## src/rtl/redtin_capture_ctl.sv

```systemverilog
// redtin_capture_ctl: arms the Red Tin capture core, then streams its circular buffer oldest-first as 32-bit words
//
// Ports:
//   clk, rst_n                  clock, asynchronous active-low reset
//   cmd_arm, cmd_abort          host single-cycle commands
//   la_reset                    one-cycle restart pulse to the core
//   la_done, la_start_addr      core stopped / oldest-sample address
//   la_read_addr, la_read_data  core read port (data arrives one cycle after address)
//   out_data/valid/ready/last   32-bit word stream, least-significant word of each sample first
//   busy, dump_done             not idle / one-cycle pulse after the final word is accepted
//
// Option: define REDTIN_HEADER_EN to emit {16'h5254, base} as a header word before the samples.
module redtin_capture_ctl #(
  parameter int DATA_WIDTH = 128,
  parameter int ADDR_BITS = 9
) (
  input  logic                  clk,
  input  logic                  rst_n,
  input  logic                  cmd_arm,
  input  logic                  cmd_abort,
  output logic                  la_reset,
  input  logic                  la_done,
  input  logic [ADDR_BITS-1:0]  la_start_addr,
  output logic [ADDR_BITS-1:0]  la_read_addr,
  input  logic [DATA_WIDTH-1:0] la_read_data,
  output logic [31:0]           out_data,
  output logic                  out_valid,
  input  logic                  out_ready,
  output logic                  out_last,
  output logic                  busy,
  output logic                  dump_done
);
  localparam int W = DATA_WIDTH / 32;
  localparam int KW = W > 1 ? $clog2(W) : 1;
  localparam logic [KW-1:0] KMAX = KW'(W - 1);
  typedef enum logic [2:0] {IDLE, RESET, ARMED, HDR, FETCH, LOAD, SEND} state_t;
  state_t state;
  logic [ADDR_BITS-1:0] i;
  logic [KW-1:0] k;
  logic [DATA_WIDTH-1:0] hold;
  logic abt_p, abt_rst, hs, stop, last_s;
  assign hs = out_valid & out_ready;
  // an abort seen while a word is offered only lands once that word is taken
  assign stop = abt_p | cmd_abort;
  assign last_s = &i;
  // la_read_addr doubles as base+i: latched from la_start_addr, then bumped per sample
  always_ff @(posedge clk or negedge rst_n)
    if (!rst_n) begin
      state <= IDLE;
      la_reset <= 1'b0;
      la_read_addr <= '0;
      out_data <= '0;
      out_valid <= 1'b0;
      out_last <= 1'b0;
      busy <= 1'b0;
      dump_done <= 1'b0;
      i <= '0;
      k <= '0;
      hold <= '0;
      abt_p <= 1'b0;
      abt_rst <= 1'b0;
    end else begin
      la_reset <= 1'b0;
      dump_done <= 1'b0;
      case (state)
        IDLE: if (cmd_arm && !cmd_abort) begin
          state <= RESET;
          la_reset <= 1'b1;
          busy <= 1'b1;
          abt_rst <= 1'b0;
        end
        RESET: begin
          state <= abt_rst ? IDLE : ARMED;
          busy <= !abt_rst;
        end
        ARMED: if (cmd_abort) begin
          state <= RESET;
          la_reset <= 1'b1;
          abt_rst <= 1'b1;
        end else if (la_done) begin
          la_read_addr <= la_start_addr;
          i <= '0;
          abt_p <= 1'b0;
`ifdef REDTIN_HEADER_EN
          state <= HDR;
          out_valid <= 1'b1;
          out_data <= 32'h5254_0000 | 32'(la_start_addr);
`else
          state <= FETCH;
`endif
        end
        HDR: begin
          abt_p <= hs ? 1'b0 : stop;
          if (hs) begin
            out_valid <= 1'b0;
            state <= stop ? IDLE : FETCH;
            busy <= !stop;
          end
        end
        FETCH: begin
          state <= cmd_abort ? IDLE : LOAD;
          busy <= !cmd_abort;
        end
        LOAD: if (cmd_abort) begin
          state <= IDLE;
          busy <= 1'b0;
        end else begin
          state <= SEND;
          hold <= la_read_data;
          out_data <= la_read_data[31:0];
          out_valid <= 1'b1;
          out_last <= (KMAX == '0) && last_s;
          k <= '0;
          abt_p <= 1'b0;
        end
        SEND: begin
          abt_p <= hs ? 1'b0 : stop;
          if (hs) begin
            if (stop) begin
              state <= IDLE;
              out_valid <= 1'b0;
              out_last <= 1'b0;
              busy <= 1'b0;
            end else if (k != KMAX) begin
              k <= k + 1'b1;
              hold <= hold >> 32;
              out_data <= 32'(hold >> 32);
              out_last <= (k + 1'b1 == KMAX) && last_s;
            end else begin
              out_valid <= 1'b0;
              out_last <= 1'b0;
              state <= last_s ? IDLE : FETCH;
              busy <= !last_s;
              dump_done <= last_s;
              i <= i + 1'b1;
              la_read_addr <= last_s ? la_read_addr : la_read_addr + 1'b1;
            end
          end
        end
        default: state <= IDLE;
      endcase
    end
endmodule

```

## config.mk

```make
export PLATFORM = ihp-sg13g2
export DESIGN_NAME = redtin_capture_ctl
export DESIGN_NICKNAME = d
export VERILOG_FILES = /design/src/rtl/redtin_capture_ctl.sv
export SDC_FILE = /design/constraint.sdc
export NUM_CORES = 1
export LEC_CHECK = 0
export BUFFER_PORTS_ARGS = -buffer_cell sg13g2_buf_2
export CORE_MARGIN = 35
export CORE_UTILIZATION = 51
export CTS_BUF_LIST = sg13g2_buf_8
export CTS_CLUSTER_DIAMETER = 60
export DETAILED_ROUTE_END_ITERATION = 6
export HOLD_SLACK_MARGIN = 0.15
export MAX_ROUTING_LAYER = Metal4
export PLACE_DENSITY = 0.78
export SLEW_MARGIN = 20
export SYNTH_ARGS = -nofsm -noshare
export SYNTH_HDL_FRONTEND = slang
export SYNTH_SLANG_ARGS = --single-unit
```

## constraint.sdc

```tcl
create_clock -name clk -period 1.2 [get_ports clk]
set_input_delay 0.18 -clock clk [delete_from_list [all_inputs] [get_ports clk]]
set_output_delay 0.18 -clock clk [all_outputs]
set_load 0.02 [all_outputs]
```

==> flow_summary.ini, run 1 <==
[floorplan]
io_pins = 189
tap_cells = 0
core_mm2 = 0.0273
initial_core_util = 0.530
rows = 43
die_y_um = 238
die_x_um = 238
fp.dieArea_mm2 = 0.0569

[logic_synthesis]
syn-cell-area_mm2 = 0.0145
synth_cell_types = 31
avgSynthCellArea_um2 = 20.8
yosysWarningCount = 1
syn-num-nets = 839
ys_seq_area_frac = 0.535
syn_inst = 696
ys_ff_latch = 158

[place]
post-place-cells = 941
dp_slack_ns = -0.0840
portBuffers = 188
dp_hpwl_mm = 26.3
place.gp.congestion = 0.711

[worst_setup_path]
crit_path_end_kind = flop
required_ns = 1.38
start_kind = flop
crit_fanout = 5
worst-setup-path-type = flop to flop
cp.arrival_ns = 1.44

[drt]
detail_route.iter0.violations = 328
vias_per_cell = 6.05
drt_wl_total_mm = 38.7
first_pass_iters = 4
num_vias = 6892
drc_errors = 0
ant_nets = 0
routedWlPerCell_um = 34.0

[clocking]
numCtsBuffers = 49
clk_latency_ns = 0.31
clockBufferDepth = 3
htreeDepth = 5
cts_tree = built
clkSlewWorstSetupHoldPaths_ns = 0.02
cts_root_buf = buf_8
clock_sinks = 158

[job]
cap_violations = 0

[global_routing]
grt_max_degree = 17
gr-total-overflow = 0
grt_use_total = 0.118
grt_pass1_wl_mm = 55.0
antenna_found_initial = 0
first_global_vias = 7101

[sta]
max_freq_mhz = 798
worstMarginPinSlew_ns = 0.240
fin_skew_ns = 0.00780
finalCriticalPeriod_ns = 1.25
drv_fanout = 1
relSlewSlack = 0.904
setup_slack_ns = -0.0532
final.setup.tns_ns = -1.94
fin_hold_ws_ns = 0.173
slew_violations = 0
post-route-period-util = 1.04
hold_viol = 0
setup_viol = 88
rsz0062_at_grt = true

[cells_and_area]
diodes = 0
nets = 1282
area_delta_synth_final_pct = 43.7
multi_input_area_mm2 = 0.00580
instances_no_fill = 1139
seqCellArea_mm2 = 0.00775
layout-drive-gt1-share = 0.315
fill_cells = 987

[power_and_ir_drop]
power.total_w = 0.0208
ir_drop_uv = 11700
power.leakage_nw = 638
power.density_mw_per_mm2 = 1000

[outcome]
violations = fanout limit, setup timing
status = finished with violations

[min_path]
hp-class = input port to flop
## flip-flops by register name, summed over array words and instances (netlist names)
name and flops:
out_valid 1, abt_p 1, k 2, out_data 31, out_last 1, hold 97, abt_rst 1, la_reset 1
state 3, la_read_addr 9, i 9, busy 1, dump_done 1
## through the flow
stage	instance area [um^2]	utilization
final	20800	0.762
after global routing	20800	0.762
after CTS	20200	0.740
after detailed placement	17000	0.621
after global placement	17000	0.621
after floorplan	14500	-
## worst paths after layout
| check | from | end | slack, ns | depth (start not counted) |
|---|---|---|---|---|
| max | state[2]$_DFFE_PN0P_ | hold[61]$_DFFE_PN0P_ | -0.05 | 7 |
| min | la_read_data[82] | hold[82]$_DFFE_PN0P_ | 0.17 | 3 |
| max reg2reg | state[2]$_DFFE_PN0P_ | hold[61]$_DFFE_PN0P_ | -0.05 | 7 |
| min reg2reg | out_last$_DFFE_PN0P_ | out_last$_DFFE_PN0P_ | 0.30 | 2 |
| max in group asynchronous | rst_n | la_read_addr[0]$_DFFE_PN0P_ | 0.19 | 5 |
| min in group asynchronous | rst_n | la_read_addr[8]$_DFFE_PN0P_ | 0.50 | 2 |
## per-layer routing
layer | up-vias | routed length (um) | global-route usage
Metal1 | 3456 | - | -
Metal2 | 3224 | 21300 | 0.226
Metal3 | 212 | 15300 | 0.124
Metal4 | 0 | 2080 | 0.00336
Metal5 | - | 0 | -
## layout make-up
| type | instances | share of cell area |
|---|---|---|
| repair buffers | 470 | 0.280 |
| multi-input cells | 414 | 0.279 |
| clock buffers | 49 | 0.0556 |
| inverters | 46 | 0.0122 |
| flip-flops and latches | 158 | 0.373 |
| clock inverters | 2 | 0.000523 |
## critical path, cell delays in order (launching register included)
cell,delay [ns]
dfrbpq_2,0.20
nor2b_2,0.12
nand3_1,0.12
a22oi_1,0.18
buf_1,0.13
buf_8,0.10
buf_2,0.10
mux2_1,0.17
## report_power, final
group / internal, W / switching [W]
Clock: 0.00299 / 0.00163
Combinational: 0.00290 / 0.00227
Sequential: 0.0101 / 0.000889
## cell usage after synthesis, drive strengths merged
library cell  number  area share
a21o               1     0.00088
a21oi             14      0.0088
a221oi             8      0.0080
a22oi             37       0.028
and2              13      0.0081
and3               4      0.0035
and4               2      0.0020
buf               78       0.053
dfrbpq           158        0.53
inv               46       0.017
mux2             197        0.25
nand2             20       0.010
nand2b             8      0.0058
nand3             14      0.0088
nand3b             4      0.0035
nand4              2      0.0015
nor2              23       0.012
nor2b              3      0.0019
nor3              19       0.013
nor4               4      0.0060
o21ai             37       0.023
or2                3      0.0019
or4                1      0.0011
## cells by family (layout without fill, tap and decap cells)
logic type | Yosys count | after routing | share of synthesized area
simple gates | 120 | 120 | 0.0796
buf+inv | 124 | 567 | 0.0699
flops | 158 | 158 | 0.535
compound gates | 97 | 97 | 0.0686
mux | 197 | 197 | 0.247
## what timing repair did
| action | in CTS | in global routing |
|---|---|---|
| gates resized for setup | 16 | 62 |
| hold endpoints to repair | 119 | 1 |
| hold buffers | 119 | 1 |
| pin swaps | 5 | 23 |
| setup endpoints to repair | 80 | 121 |
| setup buffers | 11 | 18 |
## placed cells by master (no fill, tap or decap), types with 3 or more instances in the layout
cell,netlist,layout
buf_2,10,221
mux2_1,196,196
dfrbpq_1,158,152
dlygate4sd3_1,0,120
buf_8,6,83
buf_1,51,77
inv_1,46,46
o21ai_1,37,37
a22oi_1,37,37
nor2_1,22,21
nand2_1,19,17
nand3_1,14,14
a21oi_1,14,12
and2_1,13,10
nor3_1,16,10
buf_4,11,10
nor3_2,3,9
a221oi_1,8,8
buf_16,0,8
nand2b_1,6,6
dfrbpq_2,0,6
nor4_2,4,4
nand3b_1,4,4
and3_1,4,4
and2_2,0,3
or2_1,3,3
nand2_2,1,3
Note: power is estimated with default switching activity, not from simulation.
==> run 2: changes to the inputs <==
PLACE_DENSITY = 0.8   (was 0.78)
==> flow_summary.ini, run 2 (same netlist as run 1, synthesis figures left out) <==
[place]
dp_hpwl_mm = 26.3
place_area_mm2 = 0.0169
place.gp.congestion = 0.731
portBuffers = 188
post-place-cells = 942

[worst_setup_path]
crit_family = buffers and inverters
crit_chain = nor2b_2 -> nand3_1 -> a22oi_1 -> buf_8 -> buf_16 -> buf_2 -> mux2_1
worst-path-buf-inv = 3
crit_path_end_kind = flop
crit_fanout = 8
max_stage_delay_ns = 0.20
start_kind = flop
cp.arrival_ns = 1.40
slowest_stage = dfrbpq_2
worst-setup-path-type = flop to flop
required_ns = 1.38

[power_and_ir_drop]
internal-power_w = 0.0159
power.share.sequential = 0.532
switchingPower_w = 0.00480
power.leakage_nw = 652
p_comb_frac = 0.244
power.density_mw_per_mm2 = 1020
ir_drop_uv = 12100
clock_power_share = 0.225
p_sw_frac = 0.232

[sta]
post-route-period-util = 1.02
finalCriticalPeriod_ns = 1.22
hold_viol = 0
setup_slack_ns = -0.0219
slew_violations = 0
drv_fanout = 1
setup_viol = 10
relSlewSlack = 0.884
worstMarginPinSlew_ns = 0.290
max_freq_mhz = 818
rsz0062_at_grt = true
fin_skew_ns = 0.00941

[clocking]
cts_tree = built
clk_latency_ns = 0.31
clockBufferDepth = 3
htreeDepth = 5
clkSlewWorstSetupHoldPaths_ns = 0.03
clock_sinks = 158
numCtsBuffers = 49
cts_root_buf = buf_8

[outcome]
violations = fanout limit, setup timing
status = finished with violations

[drt]
drc_errors = 0
drt_wl_total_mm = 39.0
ant_nets = 0
first_pass_iters = 5
detail_route.iter0.violations = 331
metal4WireLength_mm = 1.24
metal2_length_mm = 21.8
routedWlPerCell_um = 34.8
wl_metal3_mm = 15.9
vias_per_cell = 6.07
num_vias = 6793

[cells_and_area]
largest_register = hold
diodes = 0
fill_cells = 1039
area_delta_synth_final_pct = 40.3
final_common_cell = buf_2
largest_reg_flops = 97
layout-drive-gt1-share = 0.305
instances_no_fill = 1119
final_cell_mix = buf_2, mux2_1, dfrbpq_1
nets = 1262
largestRegisters = hold: 97 flops, out_data: 31 flops
stdcell_area_mm2 = 0.0203
fin_util = 0.744

[floorplan]
fp.dieArea_mm2 = 0.0569
initial_core_util = 0.530
die_x_um = 238
die_y_um = 238
io_pins = 189
core_mm2 = 0.0273
rows = 43
tap_cells = 0

[global_routing]
gr-total-overflow = 0
grt_use_total = 0.117
antenna_found_initial = 0
first_global_vias = 6912
grt_max_degree = 17
grt_pass1_wl_mm = 54.7

[job]
cap_violations = 0

[min_path]
hp-class = input port to flop
[run 2: area by class of cell]
| class | instances | area, um^2 | area share |
|---|---|---|---|
| clock buffer | 49 | 1160 | 0.0569 |
| clock inverter | 2 | 10.9 | 0.000536 |
| inverter | 46 | 254 | 0.0125 |
| multi-input combinational | 414 | 5770 | 0.284 |
| sequential | 158 | 7750 | 0.381 |
| timing repair buffer | 450 | 5380 | 0.265 |
[run 2: worst min-delay path, stage by stage]
cell and delay, ns:
buf_2 0.05, mux2_1 0.09, mux2_1 0.08
[run 2: what timing repair did]
item | 4_1_cts | 5_1_grt
gates resized for setup | 8 | 50
setup buffers | 2 | 16
endpoints found under the hold margin | 102 | 7
hold buffers | 102 | 7
pin swaps | 2 | 13
setup endpoints to repair | 87 | 121
[run 2: worst paths after layout]
path                                           start                     to  slack (ns)  depth (start not counted)
max in group asynchronous                      rst_n  hold[117]$_DFFE_PN0P_        0.57                          3
min in group asynchronous                      rst_n   hold[91]$_DFFE_PN0P_        0.21                          2
worst max-delay path            state[2]$_DFFE_PN0P_   hold[44]$_DFFE_PN0P_       -0.02                          7
worst max register to register  state[2]$_DFFE_PN0P_   hold[44]$_DFFE_PN0P_       -0.02                          7
worst min register to register      i[5]$_DFFE_PN0P_       i[5]$_DFFE_PN0P_        0.30                          1
worst min-delay path                la_read_data[36]   hold[36]$_DFFE_PN0P_        0.16                          3
[run 2: metal layers]
layer,vias to the layer above,global-route usage,part of all wire
Metal1,3420,-,-
Metal2,3215,0.219,0.56
Metal3,158,0.128,0.41
Metal4,0,0.00134,0.032
Metal5,-,-,0
[run 2: through the flow]
stage	TNS [ns]	total power, W	hold slack [ns]	worst slack, ns
after floorplan	0	0.0139	0.267	0.0215
after global placement	-1.66	0.0153	0.280	-0.0664
after detailed placement	-5.21	0.0155	0.291	-0.113
after CTS	-0.0194	0.0203	0.150	-0.00944
after global routing	-8.54	0.0216	0.136	-0.138
final	-0.0697	0.0207	0.164	-0.0219
[run 2: power groups by stage]
stage          clock network (W)  logic, W  registers (W)
6_report                 0.00466   0.00506         0.0110
5_1_grt                  0.00492   0.00547         0.0112
4_1_cts                  0.00460   0.00477         0.0110
3_5_place_dp                   0   0.00452         0.0110
3_3_place_gp                   0   0.00439         0.0109
2_1_floorplan                  0   0.00310         0.0108
==> run 3: changes to the inputs <==
CORE_UTILIZATION = 56   (was 51)
PLACE_DENSITY = 0.83   (was 0.8)
clock period = 1.4 ns   (was 1.2 ns; I/O delays follow)
==> flow_summary.ini, run 3 (same netlist as run 1, synthesis figures left out) <==
[outcome]
status = finished with violations
violations = fanout limit

[global_routing]
first_global_vias = 6704
grt_use_total = 0.114
grt_use_metal4 = 0
grt_max_degree = 17
use_metal2 = 0.210
grt_util_metal3 = 0.128
gr-total-overflow = 0
top_usage_layer = Metal2
antenna_found_initial = 0
grt_pass1_wl_mm = 50.9

[sta]
setup_viol = 0
drv_fanout = 1
slew_violations = 0
rsz0062_at_grt = false
max_freq_mhz = 751
setup_slack_ns = 0.0688
finalCriticalPeriod_ns = 1.33
worstMarginPinSlew_ns = 0.361
relSlewSlack = 0.856
post-route-period-util = 0.951
hold_viol = 0
fin_skew_ns = 0.00978

[place]
place.gp.congestion = 0.714
place_area_mm2 = 0.0163
portBuffers = 188
dp_hpwl_mm = 26.7
post-place-cells = 905
dp_slack_ns = -0.0130

[power_and_ir_drop]
internal-power_w = 0.0133
p_sw_frac = 0.228
clock_power_share = 0.229
p_comb_frac = 0.222
power.share.sequential = 0.549
switchingPower_w = 0.00392
power.leakage_nw = 578
power.density_mw_per_mm2 = 947
ir_drop_uv = 9790

[worst_setup_path]
required_ns = 1.58
start_kind = flop
crit_family = buffers and inverters
worst-path-buf-inv = 3
timing.rr.start = state[2]$_DFFE_PN0P_
cp.arrival_ns = 1.52
crit_chain = nor2b_2 -> nand3_1 -> a22oi_1 -> buf_8 -> buf_8 -> buf_2 -> mux2_1
slowest_stage = dfrbpq_2
cp-startpoint = state[2]$_DFFE_PN0P_
crit_fanout = 8
max_stage_delay_ns = 0.22
crit_path_end_kind = flop
critical_path.most_common_cell = buf_8
worst-setup-path-type = flop to flop

[job]
cap_violations = 0

[clocking]
cts_root_buf = buf_8
clkSlewWorstSetupHoldPaths_ns = 0.03
clockBufferDepth = 3
numCtsBuffers = 49
htreeDepth = 5
cts_tree = built
clock_sinks = 158
clk_latency_ns = 0.31

[cells_and_area]
seqCellArea_mm2 = 0.00774
fin_util = 0.730
largestRegisters = hold: 97 flops, out_data: 31 flops
nets = 1141
layout-drive-gt1-share = 0.288
fill_cells = 1012
stdcell_area_mm2 = 0.0181
instances_no_fill = 998
final_common_cell = buf_2
final_cell_mix = buf_2, mux2_1, dfrbpq_1
diodes = 0
largest_reg_flops = 97
largest_register = hold
multi_input_area_mm2 = 0.00573
area_delta_synth_final_pct = 25.4

[drt]
detail_route.iter0.violations = 390
first_pass_iters = 5
num_vias = 6365
ant_nets = 0
routedWlPerCell_um = 34.1
vias_per_cell = 6.38
drc_errors = 0
drt_wl_total_mm = 34.0

[floorplan]
die_x_um = 231
rows = 41
tap_cells = 0
io_pins = 189
fp.dieArea_mm2 = 0.0533
core_mm2 = 0.0248
die_y_um = 231
initial_core_util = 0.583

[min_path]
hp-class = input port to async pin
==> run 3: worst paths after layout <==
kind / end / slack, ns / cells after the start
max in group asynchronous: out_data[15]$_DFFE_PN0P_ / 0.75 / 3
min in group clk: la_read_addr[0]$_DFFE_PN0P_ / 0.18 / 3
max: hold[80]$_DFFE_PN0P_ / 0.07 / 7
min reg2reg: i[8]$_DFFE_PN0P_ / 0.30 / 2
min: hold[37]$_DFFE_PN0P_ / 0.17 / 1
max reg2reg: hold[80]$_DFFE_PN0P_ / 0.07 / 7
==> run 3: cell type report <==
| class | count | share of cell area |
|---|---|---|
| timing repair buffer | 329 | 0.180 |
| clock inverter | 2 | 0.000600 |
| clock buffer | 49 | 0.0637 |
| sequential | 158 | 0.427 |
| inverter | 46 | 0.0138 |
| multi-input combinational | 414 | 0.316 |
==> run 3: power groups by stage <==
stage,clock (W),sequential (W),combinational (W)
3_3_place_gp,0,0.00939,0.00355
5_1_grt,0.00419,0.00959,0.00413
4_1_cts,0.00395,0.00943,0.00378
2_1_floorplan,0,0.00925,0.00266
3_5_place_dp,0,0.00947,0.00369
6_report,0.00394,0.00943,0.00381
==> run 3: per-stage QoR <==
stage / TNS [ns] / total power [W] / hold WS, ns
3_5_place_dp: -0.0249 / 0.0132 / 0.280
6_report: 0 / 0.0172 / 0.173
5_1_grt: 0 / 0.0179 / 0.150
4_1_cts: 0 / 0.0172 / 0.151
2_1_floorplan: 0 / 0.0119 / 0.267
3_3_place_gp: -0.167 / 0.0129 / 0.281
==> run 3: repair_timing <==
item / 4_1_cts / 5_1_grt
setup buffers: 0 / 4
gates resized for setup: 0 / 4
setup endpoints to repair: 0 / 109
hold buffers: 38 / 0
hold endpoints to repair: 38 / 0
==> run 3: metal layers <==
metal | wire length, um | share of wire | up-vias
Metal4 | 964 | 0.028 | 0
Metal1 | - | - | 3175
Metal2 | 18500 | 0.54 | 3018
Metal3 | 14600 | 0.43 | 172
Metal5 | 0 | 0 | -
